<file path="config.mk">
export PLATFORM = asap7
export DESIGN_NAME = iir_inverse_filter
export DESIGN_NICKNAME = d
export VERILOG_FILES = /design/src/rtl/iir_inverse_filter.sv
export SDC_FILE = /design/constraint.sdc
export NUM_CORES = 1
export LEC_CHECK = 0
export ABC_CLOCK_PERIOD_IN_PS = 900
export BUFFER_PORTS_ARGS = -buffer_cell BUFx2_ASAP7_75t_R
export CORE_MARGIN = 1
export CORE_UTILIZATION = 40
export CORNER = TC
export CTS_CLUSTER_DIAMETER = 8
export CTS_CLUSTER_SIZE = 24
export DETAILED_ROUTE_END_ITERATION = 6
export GPL_TIMING_DRIVEN = 0
export HOLD_SLACK_MARGIN = 15.0
export PLACE_DENSITY = 0.62
export SLEW_MARGIN = 0
export SYNTH_ARGS = -nofsm -noshare
export SYNTH_HDL_FRONTEND = slang
export SYNTH_SLANG_ARGS = --single-unit
</file>
<file path="constraint.sdc">
# times in ps, capacitances in fF
create_clock -name clk -period 900 [get_ports clk]
set_clock_uncertainty 10 [all_clocks]
set_input_delay 135 -clock clk [delete_from_list [all_inputs] [get_ports clk]]
set_output_delay 135 -clock clk [all_outputs]
set_load 2 [all_outputs]
</file>
<file path="src/rtl/iir_inverse_filter.sv">
// iir_inverse_filter
// First-order inverse (whitening) filter for the 4-bit first-order IIR section.
// It recovers x[n] = y[n] - (a*y[n-1])[3:0] mod 16 from the IIR output stream.
// The product a*y_prev is formed by a 4-cycle sequential signed shift-add
// multiplier. Samples move over valid/ready handshakes on both sides.
//
// Ports:
//   clk        clock, rising edge
//   rst        synchronous active-high reset
//   a          signed coefficient, captured on the input handshake only
//   y_in       signed filtered sample y[n]
//   in_valid   y_in / a valid
//   in_ready   block can accept a sample (IDLE and not in reset)
//   x_out      signed recovered sample x[n]
//   out_valid  x_out valid
//   out_ready  downstream accepts x_out
//   busy       a sample is in flight (MUL or OUT)
module iir_inverse_filter (
  input  logic       clk,
  input  logic       rst,
  input  logic [3:0] a,
  input  logic [3:0] y_in,
  input  logic       in_valid,
  output logic       in_ready,
  output logic [3:0] x_out,
  output logic       out_valid,
  input  logic       out_ready,
  output logic       busy
);

  localparam logic [1:0] IDLE = 2'd0;
  localparam logic [1:0] MUL  = 2'd1;
  localparam logic [1:0] OUT  = 2'd2;

  logic [1:0] state;
  logic [3:0] y_prev, y_cur, a_lat;
  logic [7:0] prod, addend, prod_next;
  logic [1:0] cnt;

  // One multiplier bit per cycle. Bit 3 carries the negative two's-complement
  // weight, so that partial product is subtracted instead of added.
  always_comb begin
    addend    = {{4{a_lat[3]}}, a_lat} << cnt;
    prod_next = prod;
    if (y_prev[cnt]) begin
      if (cnt == 2'd3) prod_next = prod - addend;
      else             prod_next = prod + addend;
    end
  end

  always_ff @(posedge clk) begin
    if (rst) begin
      state     <= IDLE;
      y_prev    <= 4'd0;
      y_cur     <= 4'd0;
      a_lat     <= 4'd0;
      prod      <= 8'd0;
      cnt       <= 2'd0;
      x_out     <= 4'd0;
      out_valid <= 1'b0;
    end else begin
      case (state)
        IDLE: begin
          if (in_valid) begin
            y_cur <= y_in;
            a_lat <= a;
            prod  <= 8'd0;
            cnt   <= 2'd0;
            state <= MUL;
          end
        end
        MUL: begin
          prod <= prod_next;
          cnt  <= cnt + 2'd1;
          if (cnt == 2'd3) begin
            // Only the low nibble of the product matters: mod-16 arithmetic.
            x_out     <= y_cur - prod_next[3:0];
            out_valid <= 1'b1;
            state     <= OUT;
          end
        end
        OUT: begin
          if (out_ready) begin
            y_prev    <= y_cur;
            out_valid <= 1'b0;
            state     <= IDLE;
          end
        end
        default: state <= IDLE;
      endcase
    end
  end

  assign in_ready = (state == IDLE) && !rst;
  assign busy     = (state == MUL) || (state == OUT);

endmodule

</file>
Word-level counts from Yosys, hierarchy flattened
Index checks and enable logic that the tools add are counted.

Register bits after elaboration: 29. Input bits: 12. Output and inout bits: 7. Word-level logic and storage cells: 50.

Add/sub/neg operators: 4. Magnitude comparators: 1. Equal/unequal tests: 7. Shift-type cells: 1. Mux-type cells: 15. Reduce and logical (&&, ||, !) cells: 13.

Operator list (number): $mux W8 (3); $pmux W8 S2 (1); $reduce_and A3 Y1 (3); $add A8 B8 Y8 (1); $mux W2 (4); $ne A2 B2 Y1 const B (4); $reduce_and A2 Y1 (4); $shl A8 B2 Y8 (1); $sub A8 B8 Y8 (1); $pmux W2 S3 (1); $eq A2 B2 Y1 const B (2); $pmux W2 S2 (1); $reduce_bool A2 Y1 (2); $sub A4 B4 Y4 (1); $lt A2 B3 Y1 const B (1); $mux W1 (3); $add A2 B1 Y2 const B (1); $bmux W1 S2 (1); $eq A2 B1 Y1 const B (1); $logic_not A2 Y1 (1); $pmux W1 S2 (1); $logic_and A1 B1 Y1 (1); $logic_not A1 Y1 (1); $logic_or A1 B1 Y1 (1).

Depth between registers and ports, before layout
Gate-level depths: netlist (run 1).

Word-level depth: 5. Depth in mapped cells: 14. Gate-level depth less buffers: 13.

Worst setup path before layout (run 1)
OpenSTA, ideal clock, no wires.

Path kind: reg2reg. Start: reg cnt[0]. End: reg x_out[3]. Setup time: 20.0 ps. Arrival: 435.9 ps. Data required time: 870.0 ps. Setup slack: 434.1 ps. Stages on the path, launching flop included: 15. Buffers on the path: 1. Period minus slack after synthesis: 465.9 ps. Cell sequence: DFFHQNx1 -> BUFx6f -> INVx1 -> OR3x1 -> AO21x1 -> FAx1 -> INVx1 -> FAx1 -> OAI21x1 -> OA21x2 -> FAx1 -> XNOR2x2 -> OR4x1 -> NOR3x1 -> OR5x1.

Cells in the longest elaborated chain, start to end: 5. Elaborated cells between the ends (all ways): 10. Classes of those cells: add/sub (3); eq/ne (1); shift (1); mux (4); reduce/logical (1).

Ends and longest elaborated chain: from (decl) (line 38) `logic [1:0] cnt;`; from (signal assigned) (line 74) `cnt <= cnt + 2'd1;`; $shl A8 B2 Y8 (line 43) `addend = {{4{a_lat[3]}}, a_lat} << cnt;`; $add A8 B8 Y8 or $sub A8 B8 Y8 (tied branches) (line 47, 46); $mux W8 (line 46) `if (cnt == 2'd3) prod_next = prod - addend;`; $mux W8 (line 45) `if (y_prev[cnt]) begin`; $sub A4 B4 Y4 (line 77) `x_out <= y_cur - prod_next[3:0];`; to (signal assigned) (line 77); to (decl) (line 25) `output logic [3:0] x_out,`.

Parallel ways exist; a longest one is shown, timed or not. The select of a mux whose other input is x is not followed. A chain may end at the register's enable or synchronous reset.

Final worst setup path (run 1)
Ends and elaborated chain as after synthesis.

==> qor.yml, run 1 <==
setup_path:
  cp_data_arrival_time_ps: 523
  crit_path_frequent_cell: "FAx1"
  path_depth: 14
  crit_buf_inv: 3
  cp.required_ps: 930
  crit_chain: "BUFx6f -> INVx1 -> OR3x1 -> AO21x1 -> FAx1 -> INVx1 -> FAx1 -> OAI21x1 -> OA21x2 -> FAx1 -> XNOR2x2 -> OR4x1 -> NOR3x1 -> OR5x1"
  cp_slowest_stage_delay_ps: 62
  r2r_cells: 14
  worstSetupPathType: "reg2reg"
  cp_slowest_cell: "DFFHQNx1"
  worstPathMaxFanout: 8
  crit_family: "simple AND/OR/NAND/NOR gates"
  critPathLaunchType: "flop"
  endpoint_kind: "flop"
drt:
  routed_via_density: 6.274
  drt-m2-wl_microns: 159
  wl_m3_microns: 207
  ant_nets: 0
  dr.pass1.iters: 3
  wl_per_cell_microns: 1.591
  drt_iter0_drc: 25
  vias: 1581
  drc: 0
  m4WireLength_microns: 20
  wl_microns: 401
global_routing:
  grt_overflow: 0
  grt_pass1_wl_microns: 662
  track_usage_pct: 5.836
  grt_max_degree: 15
  grt_pass1_vias: 1530
synthesis:
  yosysTopAreaCellShare_pct: 33.22
  synthFlopType: "DFFHQNx1"
  syn_inst: 177
  synth.net_count: 193
  async_flop_share_pct: 0
  ys_seq_area_share_pct: 33.22
  synthMostInstantiatedCell: "INVx1"
  synth.largest_area_cell: "DFFHQNx1"
  ys_types: 31
  syn_area_sq_um: 21.94
  syn_area_per_cell_sq_um: 0.1240
  ys_top_cells_by_count: "INVx1, DFFHQNx1, OA211x2"
  synth_warnings: 1
  synth_area_leaders: "DFFHQNx1, OA211x2, NAND2x1, INVx1, FAx1"
  synth-seq-cells: 25
timing:
  max_freq_ghz: 2.027
  worst_pin_slew_ps: 88.85
  hold_viol_final: 0
  maxSlewViolCount: 0
  fin_setup_tns_ps: 0
  setup_viol: 0
  rsz0062_at_grt: "no"
  period_share_pct: 54.82
  min_period_ps: 493.4
  max_slew_margin_pct: 72.23
min_path:
  min_path_cells: 2
  min_path_type: "reg2reg"
die:
  ioPinCount: 19
  die_h_microns: 9.406
  initial_core_util_pct: 40.99
  dieArea_sq_um: 88.47
  die_w_microns: 9.406
  num_rows: 27
  coreArea_sq_um: 53.54
clock_network:
  cts_num_sinks: 25
  insertion_delay_ps: 52
  root_buffer: "BUFx2"
  path_clk_slew_ps: 46
  cts_setup_buffers: 0
  htreeDepth: 1
  cts_buffers: 3
  clock_path_buffers: 2
  cts_tree: "built"
  ctsResizeCount: 0
  postCtsHoldBufs: 0
place:
  dpl_cell_area_sq_um: 24.76
  port_buffers: 17
  hpwl_microns: 312.9
  place.gp.congestion: 0.4873
final_layout:
  stdcell_area_sq_um: 25.18
  layout.nets: 215
  area_delta_synth_final_pct: 14.75
  drive_gt1_share_pct: 37.88
  antenna_cells: 0
power_and_ir_drop:
  p_per_area_mw_per_mm2: 2937
  ir_drop_uv: 605.8
  p_leak_nw: 22.34
outcome:
  outcome: "finished, final reports clean"
run:
  drv_cap: 0
## state kept, by name (all words and copies together) (netlist names)
name / cells
a_lat: 4
cnt: 2
out_valid: 1
prod: 4
state: 2
x_out: 4
y_cur: 4
y_prev: 4
## metal layers
layer	vias to the layer above	track usage, %	share of wire (%)
M5	0	1.899	3.2
M2	876	12.22	40
M7	-	0	0
M4	13	1.677	5.0
M1	635	-	-
M3	57	12.33	52
M6	0	0	0
## worst register-to-register path, stage delays in order (launching register included)
cell and delay (ps):
DFFHQNx1 62, BUFx6f 25, INVx1 26, OR3x1 35, AO21x1 27, FAx1 25, INVx1 18, FAx1 49
OAI21x1 17, OA21x2 26, FAx1 37, XNOR2x2 45, OR4x1 43, NOR3x1 15, OR5x1 22
## worst paths after layout
| path | start | endpoint | slack [ps] |
|---|---|---|---|
| setup reg to reg | cnt[0] | x_out[3] | 407 |
| hold / removal | out_valid | out_valid | 65 |
| setup / recovery | cnt[0] | x_out[3] | 407 |
| hold reg to reg | out_valid | out_valid | 65 |
## cell families (layout without fill, tap and decap cells)
group | count (synthesis) | count (layout) | synth area share (%)
AND/OR/NAND/NOR | 59 | 59 | 24.78
AO/OA/AOI/OAI | 46 | 46 | 23.99
buffers and inverters | 38 | 59 | 10.63
flip-flops | 25 | 25 | 33.22
XOR/XNOR | 5 | 5 | 3.654
adder cells (fa/ha/maj) | 4 | 4 | 3.721
## power breakdown
group | internal (W) | leakage, nW | switching (W)
Clock | 0.00000812 | 0.512 | 0.0000104
Sequential | 0.0000342 | 5.55 | 0.00000166
Combinational | 0.00000963 | 16.3 | 0.00000993
## layout by cell type (no fill, tap or decap), drive strengths merged
master	n
OR2	3
XNOR2	3
OR4	2
OA211	21
AND3	7
NOR3	2
NAND2	19
AO22	1
INV	27
AND2	6
AOI22	2
AND4	5
NOR2	7
OAI21	4
OA21	6
OA22	1
OR5	1
XOR2	2
OR3	7
FA	4
AOI21	2
AO21	6
AOI211	1
DFFHQN	25
AO32	2
BUF	32
## layout make-up
cell class | instances | area [sq um]
Buffer | 11 | 1.123
Clock buffer | 4 | 0.4228
Fill cell | 297 | 28.36
Inverter | 27 | 1.210
Multi-Input combinational cell | 114 | 12.32
Sequential cell | 25 | 7.290
Tap cell | 54 | 1.575
Timing Repair Buffer | 17 | 1.239
## metrics by stage
stage	setup slack [ps]	total power, W	hold slack, ps	std cells	util [%]
after floorplan	434.1	0.00005423	62.83	177	-
after global placement	416.4	0.00005669	65.86	248	46.24
after detailed placement	411.6	0.00005694	65.95	248	46.24
after CTS	406.4	0.00007439	65.33	252	47.03
after global routing	393.2	0.00007593	67.45	252	47.03
final	406.6	0.00007396	64.90	252	47.03
Note: power is estimated with default switching activity, not from simulation.
==> inputs of run 2 (changes only) <==
--- a/config.mk
+++ b/config.mk
@@ -5,7 +5,7 @@
 export SDC_FILE = /design/constraint.sdc
 export NUM_CORES = 1
 export LEC_CHECK = 0
-export ABC_CLOCK_PERIOD_IN_PS = 900
+export ABC_CLOCK_PERIOD_IN_PS = 430
 export BUFFER_PORTS_ARGS = -buffer_cell BUFx2_ASAP7_75t_R
 export CORE_MARGIN = 1
 export CORE_UTILIZATION = 40
@@ -15,7 +15,7 @@
 export DETAILED_ROUTE_END_ITERATION = 6
 export GPL_TIMING_DRIVEN = 0
 export HOLD_SLACK_MARGIN = 15.0
-export PLACE_DENSITY = 0.62
+export PLACE_DENSITY = 0.64
 export SLEW_MARGIN = 0
 export SYNTH_ARGS = -nofsm -noshare
 export SYNTH_HDL_FRONTEND = slang
==> constraint.sdc (replaced) <==
# times in ps, capacitances in fF
create_clock -name clk -period 430 [get_ports clk]
set_clock_uncertainty 10 [all_clocks]
set_input_delay 64.5 -clock clk [delete_from_list [all_inputs] [get_ports clk]]
set_output_delay 64.5 -clock clk [all_outputs]
set_load 2 [all_outputs]
==> run 2 against run 1 <==
Effect of this change: design area increased by 1.6%; final cell count increased by 2.0%; sequential power grew 110%; count of clock-buffer cells in the layout unchanged; power rose by 100%; fmax up 7.7%; the flow now finishes with violations (setup timing); via count fell by 0.32%; highest routed layer unchanged; critical path type unchanged.
==> qor.yml, run 2 (synthesis gave the netlist of run 1 again) <==
drt:
  drt-m2-wl_microns: 166  # was 159 microns
  wl_microns: 390  # was 401 microns
  dr.pass1.iters: 2  # was 3
  drc: 0  # unchanged
  drt_iter0_drc: 58  # was 25
  wl_per_cell_microns: 1.518  # was 1.591 microns
  m4WireLength_microns: 22  # was 20 microns
  routed_via_density: 6.132  # was 6.274
  ant_nets: 0  # unchanged
  vias: 1576  # was 1581
  wl_m3_microns: 191  # was 207 microns
setup_path:
  cp_data_arrival_time_ps: 488  # was 523 ps
  worstSetupPathType: "reg2reg"  # unchanged
  worstPathMaxFanout: 6  # was 8
  endpoint_kind: "flop"  # unchanged
  cp.required_ps: 460  # was 930 ps
  critPathLaunchType: "flop"  # unchanged
clock_network:
  path_clk_slew_ps: 44  # was 46 ps
  root_buffer: "BUFx2"  # unchanged
  cts_buffers: 3  # unchanged
  cts_tree: "built"  # unchanged
  clock_path_buffers: 2  # unchanged
  postCtsHoldBufs: 0  # unchanged
  insertion_delay_ps: 50  # was 52 ps
  htreeDepth: 1  # unchanged
  cts_num_sinks: 25  # unchanged
power_and_ir_drop:
  p_leak_nw: 23.04  # was 22.34 nW
  p_per_area_mw_per_mm2: 5817  # was 2937 mW/mm^2
  p_total_w: 0.0001488  # was 0.00007396 W
  ir_drop_uv: 1466  # was 605.8 uV
place:
  place.gp.congestion: 0.4920  # was 0.4873
  dpl_cell_area_sq_um: 24.83  # was 24.76 sq um
  place_ws_ps: -36.78  # was 411.6 ps
  hpwl_microns: 294.2  # was 312.9 microns
  port_buffers: 17  # unchanged
timing:
  rsz0062_at_grt: "yes"  # was no
  setup_viol: 1  # was 0
  min_period_ps: 458.1  # was 493.4 ps
  maxSlewViolCount: 0  # unchanged
  fin_setup_tns_ps: -28.13  # was 0 ps
  period_share_pct: 106.5  # was 54.82%
  worst_pin_slew_ps: 87.26  # was 88.85 ps
  hold_viol_final: 0  # unchanged
  max_freq_ghz: 2.183  # was 2.027 GHz
  max_slew_margin_pct: 72.73  # was 72.23%
  fin_ws_ps: -28.13  # was 406.6 ps
global_routing:
  grt_pass1_vias: 1461  # was 1530
  grt_overflow: 0  # unchanged
  grt_pass1_wl_microns: 645  # was 662 microns
  track_usage_pct: 5.662  # was 5.836%
  grt_max_degree: 14  # was 15
final_layout:
  nFillCells: 313  # was 297
  drive_gt1_share_pct: 40.39  # was 37.88%
  stdcell_area_sq_um: 25.57  # was 25.18 sq um
  layout.nets: 220  # was 215
  area_delta_synth_final_pct: 16.54  # was 14.75%
  layout_common_cells: "BUFx2, DFFHQNx1, INVx1"  # was BUFx2, INVx1, DFFHQNx1
  final_common_cell: "BUFx2"  # unchanged
  antenna_cells: 0  # unchanged
die:
  coreArea_sq_um: 53.54  # unchanged
  ioPinCount: 19  # unchanged
  num_rows: 27  # unchanged
  die_h_microns: 9.406  # unchanged
  dieArea_sq_um: 88.47  # unchanged
  initial_core_util_pct: 40.99  # unchanged
  die_w_microns: 9.406  # unchanged
outcome:
  outcome: "finished, violations left"  # was finished, final reports clean
  violations: "setup timing"
min_path:
  min_path_type: "in2reg"  # was reg2reg
run:
  drv_cap: 0  # unchanged
run 2: cell count changes in the layout (fill, tap and decap cells not counted):
cell    previous run  this run
BUFx10             1         0
BUFx2             27        28
BUFx3              1         6
INVx1             26        24
INVx2              0         1
INVx6              0         1
run 2: stage by stage:
stage	util (%)	cells	hold WS (ps)
after floorplan	-	177	60.92
after global placement	46.38	248	65.71
after detailed placement	46.38	248	65.47
after CTS	47.74	257	17.99
after global routing	47.77	257	18.22
final	47.77	257	19.70
run 2: critical path, cell delays in order, from the launching register on:
cell and delay, ps:
DFFHQNx1 62, BUFx6f 26, BUFx12f 19, AO21x1 19, AO21x1 25, FAx1 48, OAI21x1 17, OA21x2 25
FAx1 22, INVx1 20, FAx1 36, XNOR2x2 44, OR4x1 37, NOR3x1 12, OR5x1 23
run 2: final cells by class:
type	count	area, sq um	share of cell area, %
multi-input combinational	114	12.32	48.18
sequential	25	7.290	28.51
timing repair buffer	22	1.677	6.556
tap	54	1.575	6.157
inverter	27	1.298	5.074
buffer	11	1.123	4.390
clock buffer	4	0.2916	1.140
run 2: power breakdown:
part | switching, W | internal (W) | total (W) | leakage, nW
combinational | 0.0000214 | 0.0000218 | 0.0000432 | 17.2
clock | 0.0000210 | 0.00000955 | 0.0000306 | 0.273
sequential | 0.00000334 | 0.0000716 | 0.0000749 | 5.55
run 2: routing by layer:
metal	GRT usage, %	up-vias	share of wire, %
M7	0	-	0
M6	0	0	0
M5	1.509	0	2.3
M4	1.584	10	5.6
M3	11.15	59	49
M2	13.12	862	43
M1	-	645	-
run 2: path summary, 6_finish.rpt:
| check | slack (ps) | to | cells past startpoint | startpoint |
|---|---|---|---|---|
| worst max-delay path | -28 | x_out[3] | 14 | cnt[0] |
| worst min register to register | 65 | prod[2] | 3 | prod[2] |
| worst max register to register | -28 | x_out[3] | 14 | cnt[0] |
| worst min-delay path | 20 | state[1] | 2 | rst |
run 2: repair_timing:
action                                  in CTS  in global routing
pin swaps                                    9                  4
setup buffers                                5                  0
endpoints found under the setup margin       1                  1
gates cloned                                 0                  0
resized for setup                            0                  1
